==> src/rtl/pipe_ex_mem.sv <==
// EX/MEM pipeline register: holds its entry while data memory is busy, turns
// flushed entries into NOP bubbles, freezes on halt, and flags memory timeouts.
module pipe_ex_mem #(
    parameter logic [7:0] STALL_TIMEOUT = 8'd255
) (
    input  logic        clk,
    input  logic        rst,
    input  logic [15:0] ALU_result,
    input  logic [15:0] Data_two,
    input  logic [15:0] bj_write_data,
    input  logic [15:0] instruction,
    input  logic [2:0]  write_sel,
    input  logic        Reg_write,
    input  logic        Mem_read,
    input  logic        Mem_write,
    input  logic        Mem_reg,
    input  logic        Mem_en,
    input  logic        JAL,
    input  logic        halt,
    input  logic        valid_rd,
    input  logic        flush,
    input  logic        mem_stall,
    output logic [15:0] ALU_result_o,
    output logic [15:0] Data_two_o,
    output logic [15:0] bj_write_data_o,
    output logic [15:0] instruction_o,
    output logic [2:0]  write_sel_o,
    output logic        Reg_write_o,
    output logic        Mem_read_o,
    output logic        Mem_write_o,
    output logic        Mem_reg_o,
    output logic        Mem_en_o,
    output logic        JAL_o,
    output logic        halt_o,
    output logic        valid_rd_o,
    output logic        valid_o,
    output logic        stall_o,
    output logic        err_o
);
    localparam logic [15:0] NOP = 16'h0800;

    typedef enum logic [1:0] {
        RUN    = 2'd0,
        WAIT   = 2'd1,
        HALTED = 2'd2
    } state_t;

    typedef struct packed {
        logic [15:0] alu_result;
        logic [15:0] data_two;
        logic [15:0] bj_write_data;
        logic [15:0] instruction;
        logic [2:0]  write_sel;
        logic        reg_write;
        logic        mem_read;
        logic        mem_write;
        logic        mem_reg;
        logic        mem_en;
        logic        jal;
        logic        halt;
        logic        valid_rd;
        logic        valid;
    } entry_t;

    localparam entry_t ENTRY_RST = '{instruction: NOP, default: '0};

    state_t      state_q, state_d;
    entry_t      ent_q, ent_d, ent_in;
    logic [7:0]  cnt_q, cnt_d;
    logic        err_q, err_d;
    logic        mem_hold;
    logic        halt_take;

    // Incoming EX entry, already converted to a bubble when flushed.
    always_comb begin
        // NOTE: every always_comb output gets a default first so no path leaves it unassigned (no latch).
        ent_in = '{
            alu_result:    ALU_result,
            data_two:      Data_two,
            bj_write_data: bj_write_data,
            instruction:   instruction,
            write_sel:     write_sel,
            reg_write:     Reg_write,
            mem_read:      Mem_read,
            mem_write:     Mem_write,
            mem_reg:       Mem_reg,
            mem_en:        Mem_en,
            jal:           JAL,
            halt:          halt,
            valid_rd:      valid_rd,
            valid:         1'b1
        };
        if (flush) begin
            ent_in.instruction = NOP;
            ent_in.reg_write   = 1'b0;
            ent_in.mem_read    = 1'b0;
            ent_in.mem_write   = 1'b0;
            ent_in.mem_en      = 1'b0;
            ent_in.halt        = 1'b0;
            ent_in.jal         = 1'b0;
            ent_in.valid_rd    = 1'b0;
            ent_in.valid       = 1'b0;
        end
    end

    // mem_stall only matters when the held entry is a real memory access.
    assign mem_hold  = (state_q == RUN) && mem_stall && ent_q.mem_en && ent_q.valid;
    assign halt_take = (state_q == RUN) && ent_q.halt && ent_q.valid;

    always_comb begin
        state_d = state_q;
        ent_d   = ent_q;
        cnt_d   = cnt_q;
        err_d   = err_q;
        case (state_q)
            RUN: begin
                if (mem_hold) begin
                    state_d = WAIT;
                    cnt_d   = 8'd1;
                end else if (halt_take) begin
                    // Keep the halt entry in place so halt_o stays visible while frozen.
                    state_d = HALTED;
                end else begin
                    ent_d = ent_in;
                end
            end
            WAIT: begin
                if (cnt_q == STALL_TIMEOUT) err_d = 1'b1;
                if (!mem_stall) begin
                    state_d = RUN;
                    cnt_d   = 8'd0;
                end else if (cnt_q < STALL_TIMEOUT) begin
                    cnt_d = cnt_q + 8'd1;
                end
            end
            HALTED: begin
                state_d = HALTED;
            end
            default: begin
                state_d = RUN;
            end
        endcase
    end

    always_ff @(posedge clk or negedge rst) begin
        // NOTE: sequential state uses non-blocking assignments so all flops update together.
        if (!rst) begin
            state_q <= RUN;
            ent_q   <= ENTRY_RST;
            cnt_q   <= 8'd0;
            err_q   <= 1'b0;
        end else begin
            state_q <= state_d;
            ent_q   <= ent_d;
            cnt_q   <= cnt_d;
            err_q   <= err_d;
        end
    end

    assign ALU_result_o    = ent_q.alu_result;
    assign Data_two_o      = ent_q.data_two;
    assign bj_write_data_o = ent_q.bj_write_data;
    assign instruction_o   = ent_q.instruction;
    assign write_sel_o     = ent_q.write_sel;
    assign Reg_write_o     = ent_q.reg_write;
    assign Mem_read_o      = ent_q.mem_read;
    assign Mem_write_o     = ent_q.mem_write;
    assign Mem_reg_o       = ent_q.mem_reg;
    assign Mem_en_o        = ent_q.mem_en;
    assign JAL_o           = ent_q.jal;
    assign halt_o          = ent_q.halt;
    assign valid_rd_o      = ent_q.valid_rd;
    assign valid_o         = ent_q.valid;
    assign err_o           = err_q;
    assign stall_o         = (state_q == WAIT) || mem_hold || (state_q == HALTED);

endmodule
==> config.mk <==
export PLATFORM = asap7
export DESIGN_NAME = pipe_ex_mem
export DESIGN_NICKNAME = d
export VERILOG_FILES = /design/src/rtl/pipe_ex_mem.sv
export SDC_FILE = /design/constraint.sdc
export NUM_CORES = 1
export LEC_CHECK = 0
export ABC_CLOCK_PERIOD_IN_PS = 260
export BUFFER_PORTS_ARGS = -buffer_cell BUFx2_ASAP7_75t_R
export CAP_MARGIN = 10
export CORE_AREA = 1 1 11.8 12
export CORNER = BC
export CTS_BUF_LIST = BUFx4_ASAP7_75t_R BUFx8_ASAP7_75t_R
export CTS_CLUSTER_DIAMETER = 40
export DETAILED_ROUTE_END_ITERATION = 8
export DIE_AREA = 0 0 12.8 13
export PLACE_DENSITY_LB_ADDON = 0.05
export SLEW_MARGIN = 20
export SYNTH_ARGS = -nofsm -noshare
export SYNTH_HDL_FRONTEND = slang
export SYNTH_SLANG_ARGS = --single-unit
==> constraint.sdc <==
# times in ps, capacitances in fF
create_clock -name clk -period 260 [get_ports clk]
set_input_delay 39 -clock clk [delete_from_list [all_inputs] [get_ports clk]]
set_output_delay 39 -clock clk [all_outputs]
set_load 10 [all_outputs]
* After elaboration in Yosys (flattened, before gate mapping)
Cells that the tools add are included.
** Storage, ports and cells
- Bits in registers :: 87
- Output and inout bits :: 78
- Logic and storage cells :: 52
** Cells by class
- Add/subtract/negate cells :: 1
- $lt $le $gt $ge :: 1
- Eq/ne operators :: 7
- Mux-type cells :: 11
- Bitwise gates (word level) :: 2
- Reductions and logical operators :: 13
** Operator list (count)
- 8-bit 2-to-1 mux :: 3
- 16-bit 2-to-1 mux :: 1
- 8-bit one-hot mux with 2 select lines :: 1
- 8-bit by 1-bit adder with 8-bit output, second input constant :: 1
- 8-bit equality test, second input constant :: 1
- 8-bit less-than comparator, second input constant :: 1
- 2-bit 2-to-1 mux :: 3
- 3-bit != test, second input constant :: 2
- 2-bit one-hot mux with 3 select lines :: 1
- 3-bit AND reduction :: 2
- 1-bit logical AND :: 5
- 5-bit 2-to-1 mux :: 1
- 2-bit != test, second input constant :: 2
- 2-bit AND reduction :: 2
- 3-bit 2-to-1 mux :: 1
- 2-bit by 1-bit equality test with 1-bit output, second input constant :: 1
- 2-bit equality test, second input constant :: 1
- 2-bit logical NOT :: 1
- 1-bit logical OR :: 2
- 1-bit NOT :: 2
- 2-bit nonzero test :: 1

* Longest topological paths before layout
Gate-level depths: netlist of run 1.
- Depth after elaboration :: 6
- Mapped depth :: 7
- Gate-level depth less buffers :: 5

* Worst setup path before layout of run 1
No wires, ideal clock.
- Path kind :: reg2reg
- From :: reg cnt_q[0]
- To :: reg cnt_q[1]
- Library setup time :: 15.5 ps
- Data arrival time :: 202.2 ps
- Required time :: 244.5 ps
- Slack :: 42.2 ps
- Stages on the path, launching flop included :: 6
- Path buffers :: 0
- Period minus slack after synthesis :: 217.8 ps
- Cells stage by stage :: DFFASRHQNx1 > OR3x2 > OR3x2 > OR5x2 > OA211x2 > OAI22x1
** Between the ends
- Word-level cells in the longest chain between the ends :: 4
** Ends and longest elaborated chain
- start, declared :: line 69 : logic [7:0] cnt_q, cnt_d;
- start signal, assigned :: line 155 : cnt_q <= cnt_d;
- 8-bit by 1-bit adder with 8-bit output :: line 133 : cnt_d = cnt_q + 8'd1;
- 8-bit 2-to-1 mux :: line 132 : end else if (cnt_q < STALL_TIMEOUT) begin
- 8-bit 2-to-1 mux :: line 129 : if (!mem_stall) begin
- 8-bit one-hot mux with 2 select lines :: line 115 : case (state_q)
Several ways; a longest one is shown, not always the timed one. The select of a mux whose other input is x is not followed.
A chain may end at the register's enable or synchronous reset.

* Worst setup path in the final report of run 1
- From :: reg ent_q (netlist bit valid_o)
- To :: out stall_o
** Between the ends
- Word-level cells in the longest chain between the ends :: 3
** Ends and longest elaborated chain
- start, declared :: line 68 : entry_t ent_q, ent_d, ent_in;
- start signal, assigned :: line 154 : ent_q <= ent_d;
- 1-bit logical AND :: line 107 : assign mem_hold = (state_q == RUN) && mem_stall && ent_q.mem_en && ent_q.valid;
- 1-bit logical OR (2 in a row) :: line 175 : assign stall_o = (state_q == WAIT) || mem_hold || (state_q == HALTED);
- end, declared :: line 37 : output logic stall_o,
No other way between the ends.

==> metrics.md, run 1 <==
| Metric | Value |
|---|---|
| Core area | 116 um^2 |
| ANT nets after route | 0 |
| Placer Congestion | 0.555 |
| Vias | 4319 |
| Slowest stage cell, crit path | DFFASRHQNx1 |
| First-pass GRT wire length | 1.97 mm |
| Critical Path Sink Type | primary output |
| Critical Path RT | 221 ps |
| Sw Pwr | 0.00153 W |
| # diodes | 0 |
| Switching Share | between 40% and 50% |
| Syn Inst Count | 393 |
| CTS Hold Bufs | 0 |
| Synth cell types | 24 |
| Buffers on Ports | 156 |
| Number of global-route vias before repair | 4143 |
| Setup TNS | 0 ps |
| Worst path max stage delay | 54 ps |
| Routed WL | 1.24 mm |
| Critical Path AT | 206 ps |
| TritonCTS Sinks | 87 |
| Run status | complete, no violations |
| Critical Path Fanout Max | 8 |
| I/O Pins | 157 |
| HPWL Detailed | 930 um |
| RSZ-0062 raised after global routing | false |
| Post-DP Area | 73.9 um^2 |
| Relative slew slack | 65.0% |
| Die height | 13 um |
| Final hold violations | 0 |
| Skew final | 3.63 ps |
| Fin crit share | 94.2% |
| Hold Crit Class | in -> async |
| Sequential area share after synthesis | around 58% |
| Worst-Skew Late Latency | between 40 and 50 ps |
| Reg power frac | 30.9% |
| PostCTS Resize Cnt | 0 |
| Final setup viols | 0 |
| Starting Density | between 40 and 50% |
| Share of cells above drive strength 1 | 43.0% |
| TritonRoute pass-1 iters | 4 |
| CTS tree | done |
| Largest net degree at the start of global routing | 57 |
| Cell taking the most area after synthesis | DFFASRHQNx1 |
| Area Overhead vs Synth | 32.4% |
| Comb power frac | about three fifths |
| Final Max Tran Viols | 0 |
| Most common cell after layout, fill and taps aside | BUFx2 |
| Worst Setup Start Kind | register |
| Vias per cell | 6.00 |
| DIE AREA | 166 um^2 |
| Placement Setup Slack | 37.8 ps |
| Syn Area/Cell | ~0.14 um^2 |
| Max cap viols | 0 |
| Leak | 34.4 nW |
| Top-area cell type share of the netlist area | 57.9% |
| DRC | 0 |
| Crit path time final | between 200 and 250 ps |
| Path depth of the worst reg2reg path | 5 |
| Fmax | 4080 MHz |
| Post-CTS Setup Inserts | 0 |
| Crit path cell chain | OR3x1 > AOI21x1 > AO21x1 > BUFx2 |
| Clock share of power | 9.2% |
| CTS Buf Count | 9 |
| Netlist Area Pre-Place | 57.0 um^2 |
| Total track usage | 9.30% |
| Post-route cell area | 75.4 um^2 |
| Peak VDD IR | between 15 and 20 mV |
| Fillers | around 670 |
| Die X | 12.8 um |
| Reg2reg setup slack | about 32 ps |
| Initial drt markers | 129 |
| Global route overflow | 0 |
| Wire length per cell | 1.72 um |
| Placed Instances | 704 |
| PD cells | around 41000 nW/um^2 |
| FP Rows | 40 |
| Setup ws final | 15.1 ps |
| Type of the worst setup path | reg -> out |
| H-Tree Depth | 3 |
| Cell Int Power | about 0.0016 W |
| Clk root buf | BUFx4 |
| Synthesis Warnings | 1 |
| Largest cells by area after synthesis | DFFASRHQNx1, AO21x1, AND2x2 |
| Clk pin slew, worst setup/hold paths | between 15 and 20 ps |
| Seq cells post-synth | 87 |
| Tightest Pin Transition | 112 ps |
| Non-Filler Instances | 720 |
| Clk buf depth | 2 |
| Most frequent cells in the layout | BUFx2, DFFASRHQNx1, TIEHIx1 |
| Nets@finish | 714 |
==> metal layers <==
metal  wire, um  track usage (%)  vias to the layer above
M7            0                0                        -
M6            0                0                        0
M5           79             4.90                        0
M4          140             3.57                       95
M3          568             17.3                      286
M2          452             20.5                     2313
M1            -                -                     1625
==> final timing paths <==
kind                       startpoint                  end
setup / recovery              valid_o              stall_o
hold / removal                    rst   bj_write_data_o[8]
setup reg to reg             cnt_q[1]             cnt_q[2]
hold reg to reg                 err_o                err_o
max in group asynchronous         rst  bj_write_data_o[12]
min in group clk            mem_stall           state_q[0]
==> cells by family (layout without fill, tap and decap cells) <==
family,Yosys count,count (layout),share of synthesized area [%]
and+or+nand+nor,81,81,12.8
AOI/OAI and AO/OA,120,120,20.2
buffers and inverters,104,265,8.96
DFF,87,87,57.9
other,1,87,0.0768
==> worst max-delay path: cells and delay by family (launching register included) <==
| family | cells | cell delay, ps |
|---|---|---|
| AOI/OAI and AO/OA | 2 | 47 |
| buffers and inverters | 1 | 26 |
| DFF | 1 | 54 |
| and+or+nand+nor | 1 | 29 |
==> area by class of cell <==
type | count | area, um^2 | share of cell area [%]
Tap cell | 80 | 2.33 | 3.09
Inverter | 85 | 3.72 | 4.93
Clock inverter | 6 | 0.423 | 0.560
Tie cell | 87 | 3.81 | 5.04
Sequential cell | 87 | 33.0 | 43.7
Clock buffer | 10 | 1.09 | 1.45
Multi-Input combinational cell | 201 | 18.8 | 25.0
Timing Repair Buffer | 164 | 12.2 | 16.2
==> power by group through the flow <==
stage | Combinational, W | Sequential [W] | Clock, W
after floorplan | 0.00149 | 0.000966 | 0
after global placement | 0.00185 | 0.000971 | 0
after detailed placement | 0.00186 | 0.000975 | 0
after CTS | 0.00187 | 0.000959 | 0.000289
after global routing | 0.00192 | 0.000969 | 0.000304
final | 0.00186 | 0.000958 | 0.000285
==> synth_stat cells (all sizes together) <==
library cell	count
DFFASRHQN	87
INV	85
AO21	78
AND2	54
OA21	27
BUF	19
NAND2	9
OR3	5
AOI21	4
OA211	4
AND3	3
NOR2	3
OAI22	3
AOI22	2
OR2	2
OR4	2
OR5	2
AND4	1
AO221	1
OAI21	1
TIEHI	1
==> registers in the layout, summed over array words and instances, names as in the netlist <==
name / flops
instruction_o: 16
halt_o: 1
JAL_o: 1
bj_write_data_o: 16
Mem_write_o: 1
valid_rd_o: 1
Reg_write_o: 1
cnt_q: 8
Mem_read_o: 1
write_sel_o: 3
Mem_en_o: 1
ALU_result_o: 16
err_o: 1
state_q: 2
valid_o: 1
Mem_reg_o: 1
Data_two_o: 16
==> metrics by stage <==
| stage | utilization [%] | total power [W] | hold WS (ps) |
|---|---|---|---|
| after floorplan | - | 0.00245 | 13.2 |
| after global placement | 63.7 | 0.00282 | 37.3 |
| after detailed placement | 63.7 | 0.00283 | 37.5 |
| after CTS | 65.0 | 0.00311 | 2.29 |
| after global routing | 65.0 | 0.00319 | 0.796 |
| final | 65.0 | 0.00310 | 2.79 |
(Power assumes the default switching activity.)
==> run 2: changes to the inputs <==
- ABC_AREA: unset -> 1
- CORE_AREA: 1 1 11.8 12 -> 1 1 12.3 12.5
- DIE_AREA: 0 0 12.8 13 -> 0 0 13.3 13.5
==> run 2 against run 1 <==
  * Fmax grew 2.7%
  * Routed wire length shrank 0.97%
  * Total power shrank 77%
==> metrics.md, run 2 <==
| Metric | Value |
|---|---|
| Relative slew slack | 64.8% (-0.19 points) |
| Buffers on Ports | 156 (unchanged) |
| Synth Flop Type | DFFASRHQNx1 |
| Sequential area share after synthesis | 53.0% (-4.9 points) |
| Xor and xnor area share after synthesis | 0% (unchanged) |
| Skew final | 3.00 ps (-0.620 ps) |
| Non-Filler Instances | 806 (+12%) |
| Most frequent cells in the layout | BUFx2, INVx1, OAI21x1 |
| PD cells | 8540 nW/um^2 (-79%) |
| CTS tree | done |
| Critical Path Fanout Max | 3 (-5) |
| TritonCTS Sinks | 87 (unchanged) |
| Die height | 13.5 um (+3.8%) |
| Run status | complete, no violations |
| Hold Crit Class | in -> reg |
| Area Overhead vs Synth | 34.3% |
| Max cap viols | 0 (unchanged) |
| Synthesis Warnings | 1 (unchanged) |
| RSZ-0062 raised after global routing | false |
| Post-synthesis compound-gate area fraction | 22.0% (+1.8 points) |
| CTS Buf Count | 9 (unchanged) |
| M3 global-route usage | 16.2% (-1.1 points) |
| Synth cell types | 22 (-8.3%) |
| Final Max Tran Viols | 0 (unchanged) |
| M2 wire length | 423 um (-6.4%) |
| FFs w/ async S/R, synth | 100% (unchanged) |
| Worst Setup Start Kind | register |
| Syn Area/Cell | 0.144 um^2 (-0.87%) |
| Hold Slack | 2.97 ps (+0.173 ps) |
| Reg2reg setup slack | 54 ps (+22 ps) |
| DIE AREA | 180 um^2 (+7.9%) |
| TritonRoute pass-1 iters | 2 (-2) |
| Vias | 4565 (+5.7%) |
| Cell taking the most area after synthesis | DFFASRHQNx1 |
| # diodes | 0 (unchanged) |
| CTS Hold Bufs | 22 (+22) |
| Clk buf depth | 2 (unchanged) |
| Area share of and/or/nand/nor cells after synthesis | 14.3% (+1.5 points) |
| GR Util M2 | 17.9% (-2.6 points) |
| Leak | 49.4 nW (+44%) |
| Seq cells post-synth | 87 (unchanged) |
| Placer Congestion | 0.537 (-3.2%) |
| Peak VDD IR | 4.06 mV (-77%) |
| Crit path time final | 238 ps (-6.45 ps) |
| Placed Instances | 751 (+6.7%) |
| H-Tree Depth | 3 (unchanged) |
| Largest cells by area after synthesis | DFFASRHQNx1, OAI21x1, NAND2x1 |
| Count leader, synth | INVx1 |
| ANT nets after route | 0 (unchanged) |
| DRC | 0 (unchanged) |
| Global route overflow | 0 (unchanged) |
| Final setup viols | 0 (unchanged) |
| Most common cell after layout, fill and taps aside | BUFx2 |
| Clk root buf | BUFx4 |
| Syn Inst Count | 433 (+10%) |
| HPWL Detailed | 947 um (+1.9%) |
| Fmax | 4190 MHz (+2.7%) |
| Routing usage on M4 | 4.13% (+0.56 points) |
| GRT Max-Usage Layer | M2 |
| Type of the worst setup path | reg -> out |
| Share of cells above drive strength 1 | 31.7% (-11 points) |
| Setup TNS | 0 ps (unchanged) |
| Wire length on M4 | 140 um (unchanged) |
| I/O Pins | 157 (unchanged) |
| Die X | 13.3 um (+3.9%) |
| Adder-cell share of the synthesized area | 0% (unchanged) |
| Total track usage | 8.65% (-0.65 points) |
| PostCTS Resize Cnt | 0 (unchanged) |
| Routed WL | 1.23 mm (-0.97%) |
| Fin crit share | 91.7% (-2.5 points) |
| Largest family of logic cells by synthesized area | compound AO/OA/AOI/OAI gates |
| Top-area cell type share of the netlist area | 53.0% (-4.9 points) |
| Final hold violations | 0 (unchanged) |
| FP Rows | 42 (+5.0%) |
| Number of global-route vias before repair | 4389 (+5.9%) |
| Netlist Area Pre-Place | 62.2 um^2 (+9.2%) |
| Post-CTS Setup Inserts | 0 (unchanged) |
| Nets@finish | 798 (+12%) |
| Critical Path AT | 199 ps (-6 ps) |
| Most frequent cells after synthesis | INVx1, OAI21x1, DFFASRHQNx1 |
| Core area | 127 um^2 (+9.7%) |
| Largest net degree at the start of global routing | 48 (-16%) |
| Worst-Skew Late Latency | 48 ps (about the same) |
| Clk pin slew, worst setup/hold paths | 19 ps (about the same) |
| Wire length per cell | 1.52 um (-12%) |
| First-pass GRT wire length | 1.99 mm (+1.1%) |
| Critical Path Sink Type | primary output |
| Critical Path RT | 221 ps (about the same) |
| M3 Routed Length | 571 um (+0.53%) |
| Initial drt markers | 128 (-0.78%) |
| Starting Density | 48.8% (-0.24 points) |
| Tightest Pin Transition | 113 ps (+0.620 ps) |
| Vias per cell | 5.66 (-5.6%) |
[run 2: kinds of logic (layout without fill, tap and decap cells)]
group | after synthesis | in the layout
buf+inv | 132 | 335
compound gates | 118 | 118
simple gates | 95 | 95
flops | 87 | 87
other cells | 1 | 87
[run 2: report_power, final]
part | switching, W | internal, W
Sequential | 0 | 0.000368
Clock | 0.000165 | 0.000107
Combinational | 0.0000393 | 0.0000331
Total | 0.000205 | 0.000508
[run 2: worst max-delay path, stage by stage, from the launching register on]
cell,delay [ps]
DFFASRHQNx1,56
INVx3,13
NAND3x1,16
AOI21x1,16
INVx1,12
NAND2x1,10
BUFx2,27
[run 2: area by class of cell]
class,instances,area [um^2]
Inverter,115,5.07
Clock inverter,4,0.277
Fill cell,728,43.8
Clock buffer,10,1.09
Sequential cell,87,33.0
Tie cell,87,3.81
Tap cell,84,2.45
Timing Repair Buffer,206,15.3
Multi-Input combinational cell,213,22.6
[run 2: worst paths after layout]
kind / to / start / depth (start not counted)
max: stall_o / valid_o / 6
min: instruction_o[11] / flush / 3
max in group asynchronous: instruction_o[4] / rst / 2
min in group asynchronous: cnt_q[7] / rst / 1
min reg2reg: err_o / err_o / 1
max reg2reg: Data_two_o[13] / valid_o / 7
[run 2: stage by stage]
step	utilization (%)	total power, W	setup slack, ps	instance area, um^2
floorplan	-	0.000396	36.5	66.0
global placement	62.2	0.000438	64.6	79.2
detailed placement	62.2	0.000438	60.5	79.2
CTS	64.5	0.000715	20.3	82.2
global route	65.6	0.000737	11.9	83.6
finish	65.6	0.000713	21.6	83.6
[run 2: per-layer routing]
metal	vias up	share of wire, %
M1	1778	-
M2	2400	34
M3	292	46
M4	95	11
M5	0	7.6
M6	0	0
M7	-	0
==> run 3: changes to the inputs <==
- CTS_BUF_LIST: BUFx4_ASAP7_75t_R BUFx8_ASAP7_75t_R -> BUFx2_ASAP7_75t_R
==> run 3 against run 2 <==
  * Final cell count is 4.3% higher
  * Clock power is 17% lower
  * Fmax is 1.3% lower
  * Critical endpoint unchanged
==> metrics.md, run 3 (synthesis gave the netlist of run 2 again) <==
| Metric | Value |
|---|---|
| I/O Pins | 157 (unchanged) |
| Clk pin slew, worst setup/hold paths | 30 ps (+11 ps) |
| FP Rows | 42 (unchanged) |
| Final hold violations | 0 (unchanged) |
| ANT nets after route | 0 (unchanged) |
| Area Overhead vs Synth | 37.8% |
| Clk buf depth | 2 (unchanged) |
| Number of global-route vias before repair | 4625 (+5.4%) |
| Critical Path AT | 203 ps (+3 ps) |
| Path depth of the worst reg2reg path | 8 (+1) |
| Final Max Tran Viols | 0 (unchanged) |
| Final setup viols | 0 (unchanged) |
| # diodes | 0 (unchanged) |
| Core area | 127 um^2 (unchanged) |
| Worst Setup Start Kind | register |
| Vias | 4767 (+4.4%) |
| Total track usage | 9.07% (+0.41 points) |
| Die height | 13.5 um (unchanged) |
| Worst reg2reg startpoint | valid_o |
| Worst-Skew Late Latency | 49 ps (about the same) |
| Hold Crit Class | in -> async |
| Critical path's top delay family | flip-flops |
| Largest net degree at the start of global routing | 48 (unchanged) |
| Initial drt markers | 113 (-12%) |
| Peak VDD IR | 4.22 mV (+4.0%) |
| M3 Routed Length | 619 um (+8.4%) |
| Buffers on Ports | 156 (unchanged) |
| Nets@finish | 833 (+4.4%) |
| RSZ-0062 raised after global routing | false |
| Slowest stage cell, crit path | DFFASRHQNx1 |
| HPWL Detailed | 947 um (unchanged) |
| Wire length on M4 | 137 um (-2.1%) |
| Clk root buf | BUFx2 |
| Max cap viols | 0 (unchanged) |
| Fillers | 714 (-1.9%) |
| Critical Path Fanout Max | 3 (unchanged) |
| Fin crit share | 92.9% (+1.2 points) |
| TritonCTS Sinks | 87 (unchanged) |
| TritonRoute pass-1 iters | 2 (unchanged) |
| Post-DP Area | 79.2 um^2 (unchanged) |
| Post-CTS Setup Inserts | 0 (unchanged) |
| DRC | 0 (unchanged) |
| Max layer used | M5 |
| Post-route cell area | 85.7 um^2 (+2.6%) |
| Die X | 13.3 um (unchanged) |
| First-pass GRT wire length | 2.09 mm (+5.3%) |
| Setup TNS | 0 ps (unchanged) |
| CTS Buf Count | 9 (unchanged) |
| Critical Path Sink Type | primary output |
| Leak | 50.6 nW (+2.4%) |
| Fin util | 67.3% (+1.7 points) |
| Fmax | 4140 MHz (-1.3%) |
| CP bufs+invs | 3 (unchanged) |
| R2R Path End | instruction_o[11] |
| H-Tree Depth | 3 (unchanged) |
| Vias per cell | 5.67 (about the same) |
| Routed WL | 1.28 mm (+3.7%) |
| M2 wire length | 436 um (+3.1%) |
| Most frequent cells in the layout | BUFx2, INVx1, OAI21x1 |
| Tightest Pin Transition | 113 ps (+0.521 ps) |
| PD cells | 7890 nW/um^2 (-7.6%) |
| Wire length per cell | 1.52 um (-0.57%) |
| Reg2reg setup slack | 51 ps (-3 ps) |
| CTS tree | done |
| Starting Density | 48.8% (unchanged) |
| Most common cell after layout, fill and taps aside | BUFx2 |
| Relative slew slack | 64.6% (-0.16 points) |
| Skew final | 4.26 ps (+1.26 ps) |
| Crit path time final | 242 ps (+3.19 ps) |
| Worst path max stage delay | 59 ps (+2 ps) |
| Type of the worst setup path | reg -> out |
| DIE AREA | 180 um^2 (unchanged) |
| PostCTS Resize Cnt | 0 (unchanged) |
| Share of cells above drive strength 1 | 34.9% (+3.2 points) |
| Critical Path RT | 221 ps (about the same) |
| Run status | complete, no violations |
| Placer Congestion | 0.537 (unchanged) |
| Crit path cell chain | INVx3 > NAND3x1 > AOI21x1 > INVx1 > NAND2x1 > BUFx2 |
| Global route overflow | 0 (unchanged) |
==> run 3: power by group <==
group | internal, W | total [W] | switching (W)
logic | 0.0000416 | 0.0000840 | 0.0000424
registers | 0.000367 | 0.000367 | 0
clock network | 0.0000551 | 0.000225 | 0.000170
==> run 3: stage by stage <==
step / total power [W] / instances / worst slack, ps / hold WS [ps]
2_1_floorplan: 0.000396 / 519 / 36.5 / 13.2
3_3_place_gp: 0.000438 / 751 / 64.6 / 37.1
3_5_place_dp: 0.000438 / 751 / 60.5 / 37.6
4_1_cts: 0.000680 / 838 / 16.6 / 0.208
5_1_grt: 0.000701 / 841 / 6.66 / 2.73
6_report: 0.000676 / 841 / 18.4 / 4.84
==> run 3: area by class of cell <==
cell class                      instances  area, um^2  area share, %
Multi-Input combinational cell        213        22.6           26.4
Tap cell                               84        2.45           2.86
Sequential cell                        87        33.0           38.5
Timing Repair Buffer                  241        17.8           20.8
Inverter                              115        5.07           5.92
Clock inverter                          5       0.335          0.391
Clock buffer                            9       0.656          0.765
Tie cell                               87        3.81           4.44
==> run 3: metal layers <==
layer / vias to the layer above / GRT usage [%]
M2: 2525 / 18.6
M1: 1848 / -
M4: 92 / 4.10
M5: 0 / 4.23
M7: - / 0
M3: 302 / 17.9
M6: 0 / 0
==> run 3: repair_timing <==
action,in CTS,in global routing
endpoints found under the hold margin,72,3
endpoints found under the setup margin,0,0
hold buffers,73,3
==> run 3: worst reg2reg max path, stage delays in order, from the launching register on <==
cell	delay [ps]
DFFASRHQNx1	58
INVx3	11
NAND3x1	20
NAND2x2	13
NOR2x2	15
BUFx3	42
OAI21x1	16
BUFx2	17
NAND2x1	7
==> run 3: worst max-delay path by stage <==
stage | depth (start not counted) | endpoint | slack [ps] | startpoint
after floorplan | 5 | stall_o | 36 | valid_o
after global placement | 7 | Data_two_o[2] | 65 | valid_o
after detailed placement | 7 | Data_two_o[4] | 61 | valid_o
after CTS | 6 | stall_o | 17 | valid_o
after global routing | 6 | stall_o | 7 | valid_o
final | 6 | stall_o | 18 | valid_o
